===== src/rtl/tcp_tx_arbiter.sv =====
// Arbitrates NUM_SOCKETS TCP transmit engines onto one packet generator: latch header, strobe, stream payload.
// Define TCP_TX_ARB_STRICT_PRIO_EN for fixed lowest-index-wins priority instead of round-robin.
module tcp_tx_arbiter #(
  parameter int NUM_SOCKETS = 4,
  parameter int DATA_WIDTH  = 8
) (
  input  logic                              i_clk,
  input  logic                              i_rst,
  input  logic [NUM_SOCKETS-1:0]            i_req,
  input  logic [NUM_SOCKETS-1:0]            i_has_payload,
  input  logic [32*NUM_SOCKETS-1:0]         i_seq_number,
  input  logic [32*NUM_SOCKETS-1:0]         i_ack_number,
  input  logic [16*NUM_SOCKETS-1:0]         i_source_port,
  input  logic [16*NUM_SOCKETS-1:0]         i_dest_port,
  input  logic [8*NUM_SOCKETS-1:0]          i_flags,
  input  logic [16*NUM_SOCKETS-1:0]         i_window_size,
  input  logic [32*NUM_SOCKETS-1:0]         i_dst_ip,
  input  logic [DATA_WIDTH*NUM_SOCKETS-1:0] s_axis_tdata,
  input  logic [NUM_SOCKETS-1:0]            s_axis_tvalid,
  input  logic [NUM_SOCKETS-1:0]            s_axis_tlast,
  output logic [NUM_SOCKETS-1:0]            s_axis_tready,
  output logic [NUM_SOCKETS-1:0]            o_grant,
  output logic [NUM_SOCKETS-1:0]            o_done,
  output logic                              o_busy,
  output logic [31:0]                       o_seq_number,
  output logic [31:0]                       o_ack_number,
  output logic [15:0]                       o_source_port,
  output logic [15:0]                       o_dest_port,
  output logic [7:0]                        o_flags,
  output logic [15:0]                       o_window_size,
  output logic [31:0]                       o_dst_ip,
  output logic                              o_hdr_valid,
  output logic [DATA_WIDTH-1:0]             m_axis_tdata,
  output logic                              m_axis_tvalid,
  output logic                              m_axis_tlast,
  input  logic                              m_axis_tready,
  output logic [1:0]                        dbg_state
);

  localparam int IW = (NUM_SOCKETS > 1) ? $clog2(NUM_SOCKETS) : 1;
  localparam logic [1:0] ST_IDLE = 2'd0;
  localparam logic [1:0] ST_HDR  = 2'd1;
  localparam logic [1:0] ST_DATA = 2'd2;
  localparam logic [1:0] ST_DONE = 2'd3;
  localparam logic [NUM_SOCKETS-1:0] ONE_HOT0 = NUM_SOCKETS'(1);

  // AXIS handshake: a payload beat moves when the granted socket's tvalid and the
  // generator's tready are both high in DATA; tready is never a function of tvalid.
  logic [1:0]    state;
  logic [IW-1:0] idx;
  logic          has_pl;
  logic          found;
  logic [IW-1:0] winner;
  logic          last_beat;

`ifdef TCP_TX_ARB_STRICT_PRIO_EN
  always_comb begin
    found  = 1'b0;
    winner = '0;
    for (int i = 0; i < NUM_SOCKETS; i++) begin
      if (!found && i_req[i]) begin
        found  = 1'b1;
        winner = IW'(i);
      end
    end
  end
`else
  logic [IW-1:0] ptr;
  int            cand;

  // Search begins at the pointer and wraps, so the last served socket goes to the back.
  always_comb begin
    found  = 1'b0;
    winner = '0;
    cand   = 0;
    for (int i = 0; i < NUM_SOCKETS; i++) begin
      cand = int'(ptr) + i;
      if (cand >= NUM_SOCKETS) cand = cand - NUM_SOCKETS;
      if (!found && i_req[cand[IW-1:0]]) begin
        found  = 1'b1;
        winner = cand[IW-1:0];
      end
    end
  end
`endif

  assign last_beat = s_axis_tvalid[idx] && m_axis_tready && s_axis_tlast[idx];

  always_ff @(posedge i_clk) begin
    if (i_rst) begin
      state         <= ST_IDLE;
      idx           <= '0;
      has_pl        <= 1'b0;
      o_grant       <= '0;
      o_seq_number  <= '0;
      o_ack_number  <= '0;
      o_source_port <= '0;
      o_dest_port   <= '0;
      o_flags       <= '0;
      o_window_size <= '0;
      o_dst_ip      <= '0;
`ifndef TCP_TX_ARB_STRICT_PRIO_EN
      ptr           <= '0;
`endif
    end else begin
      case (state)
        ST_IDLE: begin
          if (found) begin
            o_seq_number  <= i_seq_number[32*winner +: 32];
            o_ack_number  <= i_ack_number[32*winner +: 32];
            o_source_port <= i_source_port[16*winner +: 16];
            o_dest_port   <= i_dest_port[16*winner +: 16];
            o_flags       <= i_flags[8*winner +: 8];
            o_window_size <= i_window_size[16*winner +: 16];
            o_dst_ip      <= i_dst_ip[32*winner +: 32];
            o_grant       <= ONE_HOT0 << winner;
            idx           <= winner;
            has_pl        <= i_has_payload[winner];
            state         <= ST_HDR;
          end
        end
        ST_HDR:  state <= has_pl ? ST_DATA : ST_DONE;
        ST_DATA: if (last_beat) state <= ST_DONE;
        ST_DONE: begin
          o_grant <= '0;
`ifndef TCP_TX_ARB_STRICT_PRIO_EN
          ptr <= (idx == IW'(NUM_SOCKETS - 1)) ? '0 : idx + 1'b1;
`endif
          state   <= ST_IDLE;
        end
        default: state <= ST_IDLE;
      endcase
    end
  end

  always_comb begin
    s_axis_tready = '0;
    o_done        = '0;
    m_axis_tdata  = '0;
    m_axis_tvalid = 1'b0;
    m_axis_tlast  = 1'b0;
    if (state == ST_DATA) begin
      m_axis_tdata       = s_axis_tdata[DATA_WIDTH*idx +: DATA_WIDTH];
      m_axis_tvalid      = s_axis_tvalid[idx];
      m_axis_tlast       = s_axis_tlast[idx];
      s_axis_tready[idx] = m_axis_tready;
    end
    if (state == ST_DONE) o_done[idx] = 1'b1;
  end

  assign o_busy      = (state != ST_IDLE);
  assign o_hdr_valid = (state == ST_HDR);
  assign dbg_state   = state;

endmodule


===== config.mk =====
export PLATFORM = ihp-sg13g2
export DESIGN_NAME = tcp_tx_arbiter
export DESIGN_NICKNAME = d
export VERILOG_FILES = /design/src/rtl/tcp_tx_arbiter.sv
export SDC_FILE = /design/constraint.sdc
export NUM_CORES = 1
export LEC_CHECK = 0
export BUFFER_PORTS_ARGS = -buffer_cell sg13g2_buf_2
export CAP_MARGIN = 20
export CORE_AREA = 18 18 272 275
export DETAILED_ROUTE_END_ITERATION = 10
export DIE_AREA = 0 0 290 293
export PLACE_DENSITY = 0.62
export SYNTH_ARGS = -nofsm -noshare
export SYNTH_HDL_FRONTEND = slang
export SYNTH_SLANG_ARGS = --single-unit
export TNS_END_PERCENT = 5

===== constraint.sdc =====
create_clock -name i_clk -period 2.6 [get_ports i_clk]
set_input_delay 0.52 -clock i_clk [delete_from_list [all_inputs] [get_ports i_clk]]
set_output_delay 0.52 -clock i_clk [all_outputs]
set_load 0.01 [all_outputs]

===== ihp-sg13g2_excerpts/config.mk =====
# From ihp-sg13g2/config.mk (excerpt)
# The design's config.mk overrides what is set with ?=.
export DONT_USE_CELLS += \
sg13g2_lgcp_1 \
sg13g2_sighold \
sg13g2_slgcp_1 \
sg13g2_dfrbp_2
export MIN_ROUTING_LAYER    ?= Metal2
export MAX_ROUTING_LAYER    ?= Metal5

===== ihp-sg13g2_excerpts/tech.lef =====
# From ihp-sg13g2/lef/sg13g2_tech.lef (excerpt)
LAYER Metal2
  TYPE ROUTING ;
  DIRECTION VERTICAL ;
  PITCH 0.48 ;
  WIDTH 0.20 ;
END Metal2
LAYER Metal3
  TYPE ROUTING ;
  DIRECTION HORIZONTAL ;
  PITCH 0.42 ;
  WIDTH 0.20 ;
END Metal3
LAYER Metal4
  TYPE ROUTING ;
  DIRECTION VERTICAL ;
  PITCH 0.48 ;
  WIDTH 0.20 ;
END Metal4
LAYER Metal5
  TYPE ROUTING ;
  DIRECTION HORIZONTAL ;
  PITCH 0.42 ;
  WIDTH 0.20 ;
END Metal5
# From ihp-sg13g2/lef/sg13g2_stdcell.lef (excerpt)
SITE CoreSite
  CLASS CORE ;
  SIZE 0.48 BY 3.78 ;
END CoreSite

===== ihp-sg13g2_excerpts/setRC.tcl =====
# From ihp-sg13g2/setRC.tcl (excerpt)
# kohm/um and pF/um, for estimates until the routed wires are extracted.
set_layer_rc -layer Metal2 -resistance 2.53519E-03 -capacitance 1.69121E-04
set_layer_rc -layer Metal3 -resistance 1.54329E-03 -capacitance 1.82832E-04
set_layer_rc -layer Metal4 -resistance 6.31424E-04 -capacitance 1.66454E-04
set_layer_rc -layer Metal5 -resistance 6.84051E-04 -capacitance 8.57431E-05
set_wire_rc -signal -resistance 2.07259E-03 -capacitance 1.73072E-04
set_wire_rc -clock -resistance 2.48603E-03 -capacitance 1.44812E-04

===== ihp-sg13g2_excerpts/cells.lib =====
/* Parts of the Liberty data used for synthesis and timing (excerpt, values as in the source). It
   holds, for a selection of cell families, the type with the most instances after synthesis of run
   1. Some cells of the worst setup path after layout of run 1 are included. Some of that path's
   arcs have their delay table, in full. Of an arc's conditions, only those that set its delay on
   the path are kept. Other cells, attributes and tables are omitted. */
/* ihp-sg13g2/lib/sg13g2_stdcell_typ_1p20V_25C.lib */
library (sg13g2_stdcell_typ_1p20V_25C) {
  delay_model : table_lookup;
  capacitive_load_unit (1,pf);
  leakage_power_unit : "1pW";
  time_unit : "1ns";
  voltage_unit : "1V";
  input_threshold_pct_fall : 50;
  input_threshold_pct_rise : 50;
  nom_temperature : 25;
  nom_voltage : 1.2;
  output_threshold_pct_fall : 50;
  output_threshold_pct_rise : 50;
  slew_lower_threshold_pct_fall : 20;
  slew_lower_threshold_pct_rise : 20;
  slew_upper_threshold_pct_fall : 80;
  slew_upper_threshold_pct_rise : 80;
  operating_conditions (sg13g2_stdcell_typ_1p20V_25C) {
    process : 1;
    temperature : 25;
    voltage : 1.2;
  }
  lu_table_template (TIMING_DELAY_7x7ds1) {
    variable_1 : input_net_transition;
    variable_2 : total_output_net_capacitance;
  }
  cell (sg13g2_a21oi_1) {
    area : 9.072;
    cell_leakage_power : 114.477;
    pin (Y) {
      direction : "output";
      function : "!((A1*A2)+B1)";
      max_capacitance : 0.3;
    }
    pin (A1) {
      direction : "input";
      capacitance : 0.00301392;
      rise_capacitance : 0.00298592;
      fall_capacitance : 0.00304192;
    }
    pin (A2) {
      direction : "input";
      capacitance : 0.00304949;
      rise_capacitance : 0.00309582;
      fall_capacitance : 0.00300316;
    }
    pin (B1) {
      direction : "input";
      capacitance : 0.00287829;
      rise_capacitance : 0.0029488;
      fall_capacitance : 0.00280779;
    }
  }
  cell (sg13g2_buf_2) {
    area : 9.072;
    pin (X) {
      direction : "output";
      function : "A";
      max_capacitance : 0.6;
      timing () {
        related_pin : "A";
        timing_sense : positive_unate;
        timing_type : combinational;
        cell_fall (TIMING_DELAY_7x7ds1) {
          index_1 ("0.0186, 0.0966, 0.174, 0.3294, 0.6408, 1.263, 2.5074");
          index_2 ("0.001, 0.0468, 0.078, 0.1296, 0.216, 0.36, 0.6");
          values ( \
            "0.0610477, 0.122568, 0.157706, 0.215185, 0.311077, 0.470558, 0.736255", \
            "0.0973287, 0.160149, 0.195372, 0.252816, 0.348678, 0.508213, 0.773823", \
            "0.121182, 0.185907, 0.221283, 0.278717, 0.374545, 0.533945, 0.799671", \
            "0.154834, 0.224317, 0.259635, 0.317004, 0.4127, 0.572011, 0.837483", \
            "0.200369, 0.278554, 0.314848, 0.371552, 0.466412, 0.625818, 0.890958", \
            "0.25536, 0.348347, 0.386094, 0.442896, 0.537948, 0.696205, 0.961124", \
            "0.323575, 0.436744, 0.478766, 0.539276, 0.635419, 0.794093, 1.05872" \
          );
        }
      }
    }
    pin (A) {
      direction : "input";
      capacitance : 0.00261926;
      rise_capacitance : 0.002663;
      fall_capacitance : 0.00257552;
    }
  }
  cell (sg13g2_dfrbpq_1) {
    area : 48.9888;
    cell_leakage_power : 510.516;
    pin (Q) {
      direction : "output";
      function : "IQ";
      max_capacitance : 0.3;
    }
    pin (CLK) {
      direction : "input";
      capacitance : 0.00276968;
      rise_capacitance : 0.00296935;
      fall_capacitance : 0.00253673;
    }
    pin (D) {
      direction : "input";
      capacitance : 0.00141962;
      rise_capacitance : 0.00140953;
      fall_capacitance : 0.00142972;
    }
    pin (RESET_B) {
      direction : "input";
      capacitance : 0.00508666;
      rise_capacitance : 0.00509659;
      fall_capacitance : 0.00507838;
    }
    ff (IQ,IQN) {
      clear : "RESET_B'";
      clocked_on : "CLK";
      next_state : "D";
    }
  }
  cell (sg13g2_mux4_1) {
    area : 38.1024;
    pin (X) {
      direction : "output";
      function : "(A0*(!S0*!S1))+(A1*(S0*!S1))+(A2*(!S0*S1))+(A3*(S0*S1))";
      max_capacitance : 0.3;
      timing () {
        related_pin : "S0";
        timing_sense : negative_unate;
        timing_type : combinational;
        when : "(A2 * !A3 * S1)";
        cell_fall (TIMING_DELAY_7x7ds1) {
          index_1 ("0.0186, 0.0966, 0.174, 0.3294, 0.6408, 1.263, 2.5074");
          index_2 ("0.001, 0.0234, 0.039, 0.0648, 0.108, 0.18, 0.3");
          values ( \
            "0.194835, 0.275779, 0.316005, 0.376246, 0.473544, 0.633285, 0.898353", \
            "0.234428, 0.315231, 0.355565, 0.416041, 0.513167, 0.672991, 0.938279", \
            "0.259685, 0.3404, 0.380296, 0.440952, 0.538142, 0.697789, 0.963171", \
            "0.296848, 0.377372, 0.417106, 0.477745, 0.574825, 0.734406, 0.999884", \
            "0.352369, 0.433161, 0.472763, 0.533236, 0.630368, 0.789764, 1.05485", \
            "0.432988, 0.514317, 0.554269, 0.61458, 0.711835, 0.871289, 1.13639", \
            "0.545097, 0.628162, 0.66899, 0.729649, 0.827378, 0.987331, 1.25271" \
          );
        }
      }
    }
    pin (A0) {
      direction : "input";
      capacitance : 0.0027824;
      rise_capacitance : 0.00282588;
      fall_capacitance : 0.00273892;
    }
    pin (A1) {
      direction : "input";
      capacitance : 0.00275974;
      rise_capacitance : 0.00280055;
      fall_capacitance : 0.00271894;
    }
    pin (A2) {
      direction : "input";
      capacitance : 0.00278105;
      rise_capacitance : 0.0028228;
      fall_capacitance : 0.0027393;
    }
    pin (A3) {
      direction : "input";
      capacitance : 0.00284281;
      rise_capacitance : 0.00288339;
      fall_capacitance : 0.00280222;
    }
    pin (S0) {
      direction : "input";
      capacitance : 0.00824878;
      rise_capacitance : 0.00983066;
      fall_capacitance : 0.0066669;
    }
    pin (S1) {
      direction : "input";
      capacitance : 0.00501805;
      rise_capacitance : 0.0050733;
      fall_capacitance : 0.0049628;
    }
  }
  cell (sg13g2_o21ai_1) {
    area : 9.072;
    cell_leakage_power : 126.64;
    pin (Y) {
      direction : "output";
      function : "!((A1+A2)*B1)";
      max_capacitance : 0.3;
    }
    pin (A1) {
      direction : "input";
      capacitance : 0.00337155;
      rise_capacitance : 0.00346418;
      fall_capacitance : 0.00327892;
    }
    pin (A2) {
      direction : "input";
      capacitance : 0.0033406;
      rise_capacitance : 0.00352754;
      fall_capacitance : 0.00315366;
    }
    pin (B1) {
      direction : "input";
      capacitance : 0.00320963;
      rise_capacitance : 0.00329962;
      fall_capacitance : 0.00311964;
    }
  }
}

Word level (Yosys, flattened, before mapping)
Cells that the tools add are included.
W data, S select, Z words.
{"block": "totals", "regBits": 163, "latch_bits": 0, "mem_bits_rw": 0, "rom_bits": 0, "input_bits": 659, "out_inout_bits": 178, "word_cells": 102, "n_memories": 0}
{"block": "classes", "add_sub_neg": 8, "multipliers": 0, "n_div": 0, "order_cmp": 11, "n_eq_ne": 6, "shifts": 9, "n_mux": 40, "bitwise": 1, "reduce_logical": 15}
{"cell": "$shiftx A128 B8 Y32", "n": 3}
{"cell": "$shiftx A64 B7 Y16", "n": 3}
{"cell": "$shiftx A32 B6 Y8", "n": 2}
{"cell": "$mux W2", "n": 11}
{"cell": "$lt A2 B3 Y1 const B", "n": 6}
{"cell": "$mux W1", "n": 15}
{"cell": "$bmux W1 S2", "n": 7}
{"cell": "$mux W4", "n": 3}
{"cell": "$ge A3 B3 Y1 const B", "n": 3}
{"cell": "$mux W8", "n": 1}
{"cell": "$pmux W2 S4", "n": 1}
{"cell": "$pmux W4 S2", "n": 1}
{"cell": "$sub A2 B1 Y2 const B", "n": 4}
{"cell": "$add A2 B2 Y3 const B", "n": 2}
{"cell": "$eq A2 B2 Y1 const B", "n": 3}
{"cell": "$logic_and A1 B1 Y1", "n": 6}
{"cell": "$reduce_and A2 Y1", "n": 3}
{"cell": "$and A4 B4 Y4", "n": 1}
{"cell": "$ne A2 B2 Y1 const B", "n": 2}
{"cell": "$reduce_bool A2 Y1", "n": 2}
{"cell": "$shl A1 B2 Y4 const A", "n": 1}
{"cell": "$add A2 B1 Y3 const B", "n": 1}
{"cell": "$ge A2 B3 Y1 const B", "n": 1}
{"cell": "$logic_not A1 Y1", "n": 3}
{"cell": "other kinds (5)", "n": 5}

Longest topological paths before layout
Gate-level depths: netlist of run 1.
{"block": "logic_depth", "ltp_word": 17, "mapped_depth": 9}

Worst setup path after synthesis of run 1
OpenSTA, ideal clock, no wires.
{"block": "synth_timing", "kind": "input port to flip-flop", "startpoint": "in i_req[2]", "endpoint": "reg o_ack_number[13]", "setup_time_ps": 127, "t_arrival_ps": 1354, "required_time_ps": 2473, "setup_slack_ps": 1119, "cell_stages": 9, "n_path_buf": 4, "cell_sequence": "buf_8 -> nor2b_2 -> or4_1 -> buf_8 -> buf_8 -> buf_4 -> and3_1 -> o21ai_1 -> a21oi_1"}
{"block": "synth_via", "elab_chain_cells": 13, "elab_cells_between_ends": 24}
{"element": "from (decl)", "line": "9", "rtl": "input logic [NUM_SOCKETS-1:0] i_req,"}
{"element": "$bmux W1 S2", "line": "79", "rtl": "if (!found && i_req[cand[IW-1:0]]) begin"}
{"element": "$mux W1 (implied by the code)", "line": "79"}
{"element": "$mux W1", "line": "79"}
{"element": "$logic_not A1 Y1", "line": "79"}
{"element": "$logic_and A1 B1 Y1", "line": "79"}
{"element": "$mux W1", "line": "79"}
{"element": "$logic_not A1 Y1", "line": "79"}
{"element": "$logic_and A1 B1 Y1", "line": "79"}
{"element": "$mux W1", "line": "79"}
{"element": "$logic_not A1 Y1", "line": "79"}
{"element": "$logic_and A1 B1 Y1", "line": "79"}
{"element": "$mux W2 / $mux W1 (equally long branches)", "line": "79"}
{"element": "$shiftx A128 B8 Y32 / $reduce_and A2 Y1 (equally long branches)"}
{"element": "to (signal assigned)", "line": "110", "rtl": "o_ack_number <= i_ack_number[32*winner +: 32];"}
{"element": "to (decl)", "line": "26", "rtl": "output logic [31:0] o_ack_number,"}
Several ways; a longest one is shown, not always the timed one. The select of a mux whose other input is x is not followed.
A chain may end at the register's enable or synchronous reset.

Final worst setup path of run 1
{"block": "layout_timing", "startpoint": "reg idx[0]", "endpoint": "out m_axis_tdata[3]"}
{"block": "layout_via", "elab_chain_cells": 2}
{"element": "from (decl)", "line": "50", "rtl": "logic [IW-1:0] idx;"}
{"element": "from (signal assigned)", "line": "117", "rtl": "idx <= winner;"}
{"element": "$shiftx A32 B6 Y8", "line": "143", "rtl": "m_axis_tdata = s_axis_tdata[DATA_WIDTH*idx +: DATA_WIDTH];"}
{"element": "$mux W8", "line": "142", "rtl": "if (state == ST_DATA) begin"}
{"element": "to (decl)", "line": "33", "rtl": "output logic [DATA_WIDTH-1:0] m_axis_tdata,"}
No other way between the ends.

The excerpt's cells in the synthesized netlist of run 1
{"cell": "o21ai_1", "n": 313, "area_um2": 2839.5}
{"cell": "a21oi_1", "n": 304, "area_um2": 2757.9}
{"cell": "dfrbpq_1", "n": 163, "area_um2": 7985.2}
{"cell": "buf_2", "n": 67, "area_um2": 607.8}
{"cell": "mux4_1", "n": 10, "area_um2": 381.0}
{"cell": "types not in the excerpt (22)", "n": 665, "area_um2": 7647.7}
{"cell": "total", "n": 1522, "area_um2": 22219.1}

Cell delays on the worst setup path of the routed design of run 1
Extracted parasitics: loads include the wires, and delays are computed at the effective capacitance, not at the whole load.
{"block": "layout_path_start", "kind": "flip-flop to output port", "launch_clk_at_ns": 0.3790}
{"cell": "dfrbpq_1", "pins": "CLK -> Q", "edge_in_out": "rise -> rise", "input_wire_delay_ns": 0.0000, "in_slew_ns": 0.0260, "load_pF": 0.0450, "cell_delay_ns": 0.2848, "out_arrival_ns": 0.6639}
{"cell": "buf_1", "pins": "A -> X", "edge_in_out": "rise -> rise", "input_wire_delay_ns": 0.0002, "in_slew_ns": 0.1872, "load_pF": 0.0691, "cell_delay_ns": 0.3005, "out_arrival_ns": 0.9645}
{"cell": "mux4_1", "pins": "S0 -> X", "edge_in_out": "rise -> fall", "input_wire_delay_ns": 0.0002, "in_slew_ns": 0.2850, "load_pF": 0.0067, "cell_delay_ns": 0.3066, "out_arrival_ns": 1.2713}
{"cell": "and2_1", "pins": "B -> X", "edge_in_out": "fall -> fall", "input_wire_delay_ns": 0.0001, "in_slew_ns": 0.0523, "load_pF": 0.0040, "cell_delay_ns": 0.0845, "out_arrival_ns": 1.3559}
{"cell": "buf_2", "pins": "A -> X", "edge_in_out": "fall -> fall", "input_wire_delay_ns": 0.0000, "in_slew_ns": 0.0256, "load_pF": 0.0154, "cell_delay_ns": 0.0836, "out_arrival_ns": 1.4395}
{"block": "layout_path_end", "t_arrival_ns": 1.4397, "required_time_ns": 2.0800, "setup_slack_ns": 0.6403}

==> results of run 1 <==
placed cells by master (no fill, tap or decap), drive strengths merged, types with 3 or more instances in the layout:
cell type and instances:
nor2 15, nand2b 4, nand2 13, a221oi 158, a21oi 314, dfrbpq 163, mux4 10, tiehi 163
buf 1169, inv 164, nand3 4, o21ai 313, and3 153, or4 3, and2 12, nor2b 9
logic make-up after synthesis:
kind of cell / count (synthesis)
AOI/OAI and AO/OA: 786
DFF: 163
buffers and inverters: 345
and+or+nand+nor: 217
muxes: 10
other: 1
cell type report:
type	instances	area, µm²	area share (%)
clock buffers	49	1504	4.655
clock inverters	3	16.33	0.05054
inverters	161	878.2	2.718
multi-input cells	1013	10920	33.81
flip-flops and latches	163	7985	24.71
tie cells	163	1183	3.661
repair buffers	1120	9821	30.39
routing by layer:
layer	vias up	wire length [µm]	track usage (%)
Metal4	2	3763	0.2456
Metal5	-	1	0
Metal3	581	42840	22.59
Metal1	7878	-	-
Metal2	7519	45430	32.25
sequential cells by signal, indices dropped and copies added (netlist names):
signal and cells:
o_flags 8, o_source_port 16, idx 2, o_seq_number 32
has_pl 1, o_ack_number 32, ptr 2, o_grant 4
o_dest_port 16, dbg_state 2, o_window_size 16, o_dst_ip 32
worst max-delay path: cells and delay by family (launching register included):
| family | cells | cell delay (ns) |
|---|---|---|
| AND/OR/NAND/NOR | 1 | 0.08 |
| flip-flops | 1 | 0.28 |
| multiplexers | 1 | 0.31 |
| buffers and inverters | 2 | 0.38 |
through the flow:
stage               cell area, µm²  cells  power [mW]  hold WS (ns)  setup WS, ns
detailed placement           30790   2620       6.331        0.2965        0.3227
CTS                          32310   2672       9.060        0.2514        0.6014
global route                 32310   2672       9.437        0.2447        0.4927
global placement             30790   2620       6.311        0.2874        0.3479
floorplan                    23390   1684       5.247        0.3056         1.119
finish                       32310   2672       9.046        0.2841        0.6403
power groups by stage:
stage	clock network, mW	logic (mW)	registers (mW)
2_1_floorplan	0	1.13	4.12
3_3_place_gp	0	2.24	4.07
3_5_place_dp	0	2.25	4.08
4_1_cts	2.74	2.26	4.05
5_1_grt	2.87	2.49	4.08
6_report	2.71	2.28	4.05
path summary, 6_finish.rpt:
| check | to | slack, ns |
|---|---|---|
| setup / recovery | m_axis_tdata[3] | 0.64 |
| hold / removal | o_grant[3] | 0.28 |
| setup reg to reg | o_dst_ip[27] | 0.70 |
| hold reg to reg | o_grant[3] | 0.30 |
==> run_results.csv, run 1 <==
group,metric,value,unit
worst_setup_path,crit_chain,"buf_1 -> mux4_1 -> and2_1 -> buf_2",
clock_tree,tritoncts,"built",
worst_setup_path,slowest_delay,0.31,ns
detailed_routing,postRouteAntennaNets,0,
finish,area_delta_synth_final,45.43,%
detailed_routing,num_vias,15980,
die,die_w,290,µm
global_route,grt_pass1_vias,16140,
place,hpwl,79.72,mm
place,place_congestion,0.6557,
die,fp.dieH,293,µm
timing,setup_tns,0,ns
timing,setup_viol,0,
outcome,violations,"max-fanout violations",
timing,relSlewSlack,60.84,%
detailed_routing,vias_per_cell,5.981,
worst_setup_path,worst_setup_path_end_kind,"primary output",
die,taps,0,
synth,synth-xor-area-share,0,%
synth,synth-compound-area-share,36.22,%
synth,ys_ff_latch,163,
detailed_routing,dr.pass1.iters,7,
finish,fillers,3936,
timing,rsz0062_at_grt,"false",
min_path,hold_class,"input port to flip-flop",
synth,synth.yosys.warnings,1,
min_path,min_from,"i_rst",
clock_tree,clock-root-buffer,"buf_8",
clock_tree,cts_buffer_depth,3,
timing,hold_violations,0,
power_and_ir_drop,seqPwrFrac,44.8,%
synth,yosysTopAreaCell,"dfrbpq_1",
power_and_ir_drop,swShare,25.84,%
synth,synth_mux_area_share,1.715,%
worst_setup_path,crit_slowest_cell,"mux4_1",
worst_setup_path,crit_path_start,"idx[0]",
power_and_ir_drop,p_leak,2181,nW
synth,seq_area_frac_synth,35.94,%
finish,utilization,50.34,%
global_route,overflow,0,
min_path,hold-path-cell-count,2,
worst_setup_path,r2r-start,"ptr[1]",
synth,yosys.area_share.simple,11.23,%
power_and_ir_drop,clockPowerShare,30.0,%
power_and_ir_drop,power_frac_comb,25.2,%
outcome,status,"finished with violations",
synth,synth_area_leaders,"dfrbpq_1 (36%), o21ai_1 (13%), a21oi_1 (12%), a221oi_1 (10%), and3_1 (8.7%)",
clock_tree,clkTransAtPathRegs,0.03,ns
synth,synth_area_per_cell,14.60,µm²
synth,synth_top_area_share,35.94,%
global_route,grt_max_degree,17,
synth,yosysMostFrequentCell,"o21ai_1",
worst_setup_path,worstPathArrival,1.44,ns
timing,max_freq,510.3,MHz
timing,drv_slew,0,
die,initial_core_util,34.62,%
finish,drive_above_1_share,34.73,%
finish,diodes,0,
flow_run,cap_violations,0,
synth,synth_comb_area_leader,"compound AO/OA/AOI/OAI gates",
place,portBuffers,836,
synth,ys.flop_type,"dfrbpq_1",
clock_tree,numCtsBuffers,49,
finish,finish.net_count,3330,
power_and_ir_drop,intPower,6.706,mW
detailed_routing,route.detailed.drc,0,
timing,final.setup_skew,0.004913,ns
timing,period_share,75.37,%
power_and_ir_drop,ir_drop,4983,µV
die,io_pins,837,
timing,drv_fanout,1,
die,dieArea,84970,µm²
detailed_routing,wl_per_cell,34.44,µm
worst_setup_path,crit_fanout,6,
worst_setup_path,reg2reg_depth,6,
synth,synth_common_cells,"o21ai_1 (313), a21oi_1 (304), dfrbpq_1 (163), inv_1 (160), a221oi_1 (158)",
worst_setup_path,required,2.08,ns
global_route,grt_pass1_wl,127.6,mm
die,rows,67,
timing,finalCriticalPeriod,1.960,ns
global_route,antenna_found_initial,0,
timing,tightest_slew,0.9818,ns
power_and_ir_drop,power_density,279.9,nW/µm²
synth,synth_cell_types,27,
clock_tree,clk_latency,0.38,ns
synth,syn_area,22220,µm²
global_route,gr-usage-all-layers,13.51,%
detailed_routing,initialDrtViolationCount,1219,
worst_setup_path,worstSetupStartpointType,"flip-flop",
clock_tree,htreeDepth,5,
die,core_area,64190,µm²
clock_tree,holdBufCountCts,0,
detailed_routing,wl,92.04,mm
worst_setup_path,crit_type,"flip-flop to primary output",
clock_tree,cts_setup_buffers,0,
synth,syn_inst,1522,
power_and_ir_drop,p_sw,2.337,mW
clock_tree,cts_resized,0,
clock_tree,cts_num_sinks,163,
No activity file was read; power rests on OpenSTA's default activity.
==> run 2: changes to the inputs <==
--- a/config.mk
+++ b/config.mk
@@ -7,10 +7,10 @@
 export LEC_CHECK = 0
 export BUFFER_PORTS_ARGS = -buffer_cell sg13g2_buf_2
 export CAP_MARGIN = 20
-export CORE_AREA = 18 18 272 275
+export CORE_AREA = 18 18 271 274
 export DETAILED_ROUTE_END_ITERATION = 10
-export DIE_AREA = 0 0 290 293
-export PLACE_DENSITY = 0.62
+export DIE_AREA = 0 0 289 292
+export PLACE_DENSITY = 0.65
 export SYNTH_ARGS = -nofsm -noshare
 export SYNTH_HDL_FRONTEND = slang
 export SYNTH_SLANG_ARGS = --single-unit
==> constraint.sdc (replaced) <==
create_clock -name i_clk -period 1.75 [get_ports i_clk]
set_input_delay 0.35 -clock i_clk [delete_from_list [all_inputs] [get_ports i_clk]]
set_output_delay 0.35 -clock i_clk [all_outputs]
set_load 0.01 [all_outputs]
==> run_results.csv, run 2 (same netlist as run 1, synthesis figures left out) <==
group,metric,value,unit
outcome,status,"finished with violations",
outcome,violations,"max-fanout violations",
timing,finalCriticalPeriod,1.654,ns
detailed_routing,wl_per_cell,34.10,µm
die,die_w,289,µm
die,io_pins,837,
finish,reg.largest.list,"o_ack_number (32), o_dst_ip (32), o_seq_number (32)",
finish,mostFrequentLayoutCells,"buf_2 (895), o21ai_1 (313), a21oi_1 (304), buf_1 (223)",
power_and_ir_drop,swShare,25.98,%
detailed_routing,metal2_length,46.34,mm
global_route,grt_max_degree,17,
detailed_routing,wl,92.28,mm
timing,max_freq,604.7,MHz
global_route,overflow,0,
timing,setup_viol,0,
power_and_ir_drop,intPower,10.06,mW
finish,final_common_cell,"buf_2",
timing,period_share,94.50,%
global_route,grt_pass1_wl,128.4,mm
timing,relSlewSlack,88.94,%
timing,hold_violations,0,
clock_tree,numCtsBuffers,49,
clock_tree,clk_latency,0.38,ns
finish,stdcell_count,2706,
worst_setup_path,worst_setup_path_end_kind,"primary output",
global_route,use_metal3,21.99,%
place,place_congestion,0.6456,
timing,final.setup_skew,0.007547,ns
finish,diodes,0,
place,hpwl,80.08,mm
detailed_routing,wl_metal3,41.06,mm
detailed_routing,dr.pass1.iters,5,
timing,tightest_slew,0.2772,ns
clock_tree,cts_buffer_depth,3,
clock_tree,holdBufCountCts,0,
power_and_ir_drop,power_density,413.2,nW/µm²
detailed_routing,route.detailed.drc,0,
global_route,gr-usage-all-layers,13.66,%
die,dieArea,84390,µm²
detailed_routing,initialDrtViolationCount,1254,
worst_setup_path,crit_fanout,6,
global_route,busiest_layer,"Metal2",
worst_setup_path,r2r-start,"ptr[1]",
die,taps,0,
detailed_routing,num_vias,16210,
global_route,grt_use_metal4,0.7231,%
power_and_ir_drop,seqPwrFrac,44.4,%
place,portBuffers,836,
worst_setup_path,worstSetupStartpointType,"flip-flop",
place,postPlaceCellArea,31370,µm²
power_and_ir_drop,clockPowerShare,29.8,%
detailed_routing,vias_per_cell,5.992,
clock_tree,cts_setup_buffers,0,
global_route,grt_use_metal2,33.22,%
global_route,antenna_found_initial,0,
worst_setup_path,required,1.40,ns
min_path,hold_class,"input port to flip-flop",
power_and_ir_drop,ir_drop,6650,µV
power_and_ir_drop,power_frac_comb,25.8,%
place,dp.cells,2654,
worst_setup_path,reg2reg_slack,0.13,ns
global_route,grt_pass1_vias,16150,
timing,drv_slew,0,
worst_setup_path,crit_end,"m_axis_tdata[6]",
die,core_area,63940,µm²
timing,rsz0062_at_grt,"false",
finish,finish.net_count,3364,
flow_run,cap_violations,0,
die,initial_core_util,34.75,%
power_and_ir_drop,p_total,13.59,mW
die,rows,67,
worst_setup_path,crit_path_start,"idx[0]",
timing,drv_fanout,1,
clock_tree,clkTransAtPathRegs,0.02,ns
worst_setup_path,reg2reg_depth,8,
finish,drive_above_1_share,36.70,%
finish,area_delta_synth_final,48.07,%
clock_tree,htreeDepth,5,
worst_setup_path,rr_endpoint,"o_ack_number[0]",
detailed_routing,wl_metal4,4.815,mm
worst_setup_path,crit_type,"flip-flop to primary output",
clock_tree,clock-root-buffer,"buf_8",
finish,final_cell_area,32900,µm²
clock_tree,cts_num_sinks,163,
finish,utilization,51.45,%
power_and_ir_drop,p_leak,2135,nW
worst_setup_path,worstPathArrival,1.30,ns
power_and_ir_drop,p_sw,3.531,mW
clock_tree,tritoncts,"built",
die,fp.dieH,292,µm
detailed_routing,postRouteAntennaNets,0,
-- run 2: cell count changes in the layout (fill, tap and decap cells not counted), sizes merged --
cell  change
buf      +34
-- run 2: worst min-delay path by stage --
| stage | from | end | slack (ns) | depth (start not counted) |
|---|---|---|---|---|
| floorplan | o_grant[0] | o_grant[0] | 0.31 | 2 |
| global route | i_rst | o_grant[3] | 0.1 | 2 |
| CTS | i_rst | o_grant[3] | 0.1 | 2 |
| detailed placement | o_grant[0] | o_grant[0] | 0.30 | 2 |
| global placement | o_grant[2] | o_grant[2] | 0.29 | 2 |
| finish | i_rst | o_grant[3] | 0.14 | 2 |
-- run 2: power groups by stage --
stage               Combinational (mW)  Sequential [mW]  Clock [mW]
global route                      3.82             6.07        4.27
CTS                               3.47             6.03        4.08
global placement                  3.43             6.06           0
detailed placement                3.46             6.07           0
floorplan                         1.68             6.12           0
finish                            3.51             6.03        4.05
-- run 2: timing repair --
item                                   in CTS  in global routing
setup endpoints to repair                   0                 10
endpoints found under the hold margin       0                  0
resized for setup                           0                  3
-- run 2: metrics by stage --
stage / setup TNS, ns / setup slack (ns) / hold WS (ns)
3_3_place_gp: -0.009420 / -0.009420 / 0.2898
2_1_floorplan: 0 / 0.4386 / 0.3056
6_report: 0 / 0.09622 / 0.1417
3_5_place_dp: -0.01449 / -0.01449 / 0.3016
5_1_grt: 0 / 0.01033 / 0.09857
4_1_cts: 0 / 0.003207 / 0.09955
-- run 2: final cells by class --
class	count	area, µm²
flip-flops and latches	163	7985
clock inverters	3	16.33
multi-input cells	1013	10930
inverters	161	878.2
clock buffers	49	1504
fillers	3911	31040
repair buffers	1154	10410
tie cells	163	1183
-- run 2: worst max-delay path, stage by stage (launching register included) --
cell and delay, ns:
dfrbpq_1 0.31, buf_2 0.19, mux4_1 0.26, and2_1 0.09, buf_2 0.08
-- run 2: routing by layer --
metal   part of all wire, %  up-vias
Metal3                   44      692
Metal2                   50     7566
Metal4                  5.2       15
Metal5                0.065        -
Metal1                    -     7941
==> run 3: changes to the inputs <==
--- a/config.mk
+++ b/config.mk
@@ -10,7 +10,7 @@
 export CORE_AREA = 18 18 271 274
 export DETAILED_ROUTE_END_ITERATION = 10
 export DIE_AREA = 0 0 289 292
-export PLACE_DENSITY = 0.65
+export PLACE_DENSITY = 0.77
 export SYNTH_ARGS = -nofsm -noshare
 export SYNTH_HDL_FRONTEND = slang
 export SYNTH_SLANG_ARGS = --single-unit
==> run_results.csv, run 3 (same netlist as run 1, synthesis figures left out) <==
group,metric,value,unit
clock_tree,clkTransAtPathRegs,0.03,ns
clock_tree,holdBufCountCts,0,
timing,max_freq,614.1,MHz
finish,seqCellArea,7987,µm²
finish,finish.net_count,3370,
timing,drv_slew,0,
global_route,overflow,0,
finish,mostFrequentLayoutCells,"buf_2 (872), o21ai_1 (313), a21oi_1 (304), buf_1 (241)",
worst_setup_path,required,1.40,ns
power_and_ir_drop,ir_drop,6379,µV
place,place_congestion,0.6580,
clock_tree,cts_buffer_depth,3,
worst_setup_path,path_delay_family,"flip-flops",
die,core_area,63940,µm²
worst_setup_path,crit_fanout,8,
die,die_w,289,µm
die,taps,0,
detailed_routing,route.detailed.drc,0,
timing,setup_viol,0,
finish,multi_input_area,10930,µm²
global_route,antenna_found_initial,0,
timing,drv_fanout,1,
finish,area_delta_synth_final,48.78,%
timing,setup_tns,0,ns
worst_setup_path,crit_type,"flip-flop to primary output",
detailed_routing,wl_per_cell,34.19,µm
global_route,grt_use_metal2,32.62,%
worst_setup_path,worst-path-buf-inv,2,
clock_tree,clock-root-buffer,"buf_8",
finish,fillers,3668,
power_and_ir_drop,power_density,412.1,nW/µm²
clock_tree,clk_latency,0.38,ns
worst_setup_path,worst_setup_path_end_kind,"primary output",
finish,final_common_cell,"buf_2",
die,dieArea,84390,µm²
finish,diodes,0,
place,hpwl,80.65,mm
timing,tightest_slew,0.3055,ns
timing,period_share,93.06,%
timing,holdWs,0.1337,ns
clock_tree,htreeDepth,5,
timing,rsz0062_at_grt,"false",
power_and_ir_drop,p_leak,2180,nW
worst_setup_path,crit_slowest_cell,"dfrbpq_2",
min_path,hold_class,"input port to flip-flop",
place,pre_cts_ws,-0.1763,ns
worst_setup_path,crit_chain,"buf_4 -> mux4_1 -> and2_1 -> buf_2",
global_route,grt_pass1_vias,16420,
clock_tree,numCtsBuffers,49,
global_route,use_metal3,22.22,%
detailed_routing,postRouteAntennaNets,0,
worst_setup_path,worstPathArrival,1.28,ns
timing,finalCriticalPeriod,1.629,ns
global_route,gr-usage-all-layers,13.65,%
detailed_routing,vias_per_cell,6.202,
global_route,grt_max_degree,17,
die,fp.dieH,292,µm
flow_run,cap_violations,0,
global_route,busiest_layer,"Metal2",
die,initial_core_util,34.75,%
finish,drive_above_1_share,36.21,%
outcome,violations,"max-fanout violations",
global_route,grt_use_metal4,1.005,%
worst_setup_path,worstSetupStartpointType,"flip-flop",
detailed_routing,dr.pass1.iters,5,
detailed_routing,initialDrtViolationCount,1701,
timing,hold_violations,0,
finish,utilization,51.70,%
die,rows,67,
timing,relSlewSlack,87.82,%
global_route,grt_pass1_wl,129.1,mm
finish,reg.largest.list,"o_ack_number (32), o_dst_ip (32), o_seq_number (32)",
timing,final.setup_skew,0.005500,ns
place,portBuffers,836,
timing,setup_ws,0.1215,ns
clock_tree,tritoncts,"built",
detailed_routing,num_vias,16820,
outcome,status,"finished with violations",
worst_setup_path,slowest_delay,0.27,ns
detailed_routing,wl,92.73,mm
die,io_pins,837,
clock_tree,cts_num_sinks,163,
-- run 3: cell types whose count changed in the layout (fill, tap and decap cells not counted), sizes merged --
cell,before,now
buf,1203,1209
-- run 3: metrics by stage --
stage	instances	power [mW]	instance area, µm²
final	2712	13.62	33060
after global routing	2712	14.15	33060
after CTS	2711	13.59	33020
after detailed placement	2659	9.559	31500
after global placement	2658	9.473	31490
after floorplan	1684	7.795	23390
-- run 3: final cells by class --
type / count / share of cell area [%]
clock buffer: 49 / 4.550
clock inverter: 3 / 0.04940
inverter: 161 / 2.657
multi-input combinational: 1013 / 33.06
sequential: 163 / 24.16
tie: 163 / 3.579
timing repair buffer: 1160 / 31.94
-- run 3: power breakdown --
part / internal [mW] / total [mW] / switching, mW
combinational: 1.56 / 3.57 / 2.00
sequential: 5.80 / 6.05 / 0.247
clock: 2.72 / 4.01 / 1.29
-- run 3: repair_timing --
item / 4_1_cts / 5_1_grt
pin swaps: 0 / 1
setup buffers: 0 / 1
gates resized for setup: 1 / 2
endpoints found under the setup margin: 4 / 29
-- run 3: worst paths after layout --
kind | from | cells after the start | slack, ns | to
max | idx[0] | 4 | 0.12 | m_axis_tdata[5]
min | i_rst | 2 | 0.13 | o_grant[1]
max reg2reg | ptr[0] | 9 | 0.17 | o_source_port[13]
min reg2reg | o_grant[1] | 2 | 0.31 | o_grant[1]
-- run 3: routing by layer --
| layer | wire length (µm) | vias to the layer above |
|---|---|---|
| Metal5 | 199 | - |
| Metal4 | 6453 | 33 |
| Metal3 | 41350 | 957 |
| Metal2 | 44730 | 7873 |
| Metal1 | - | 7956 |
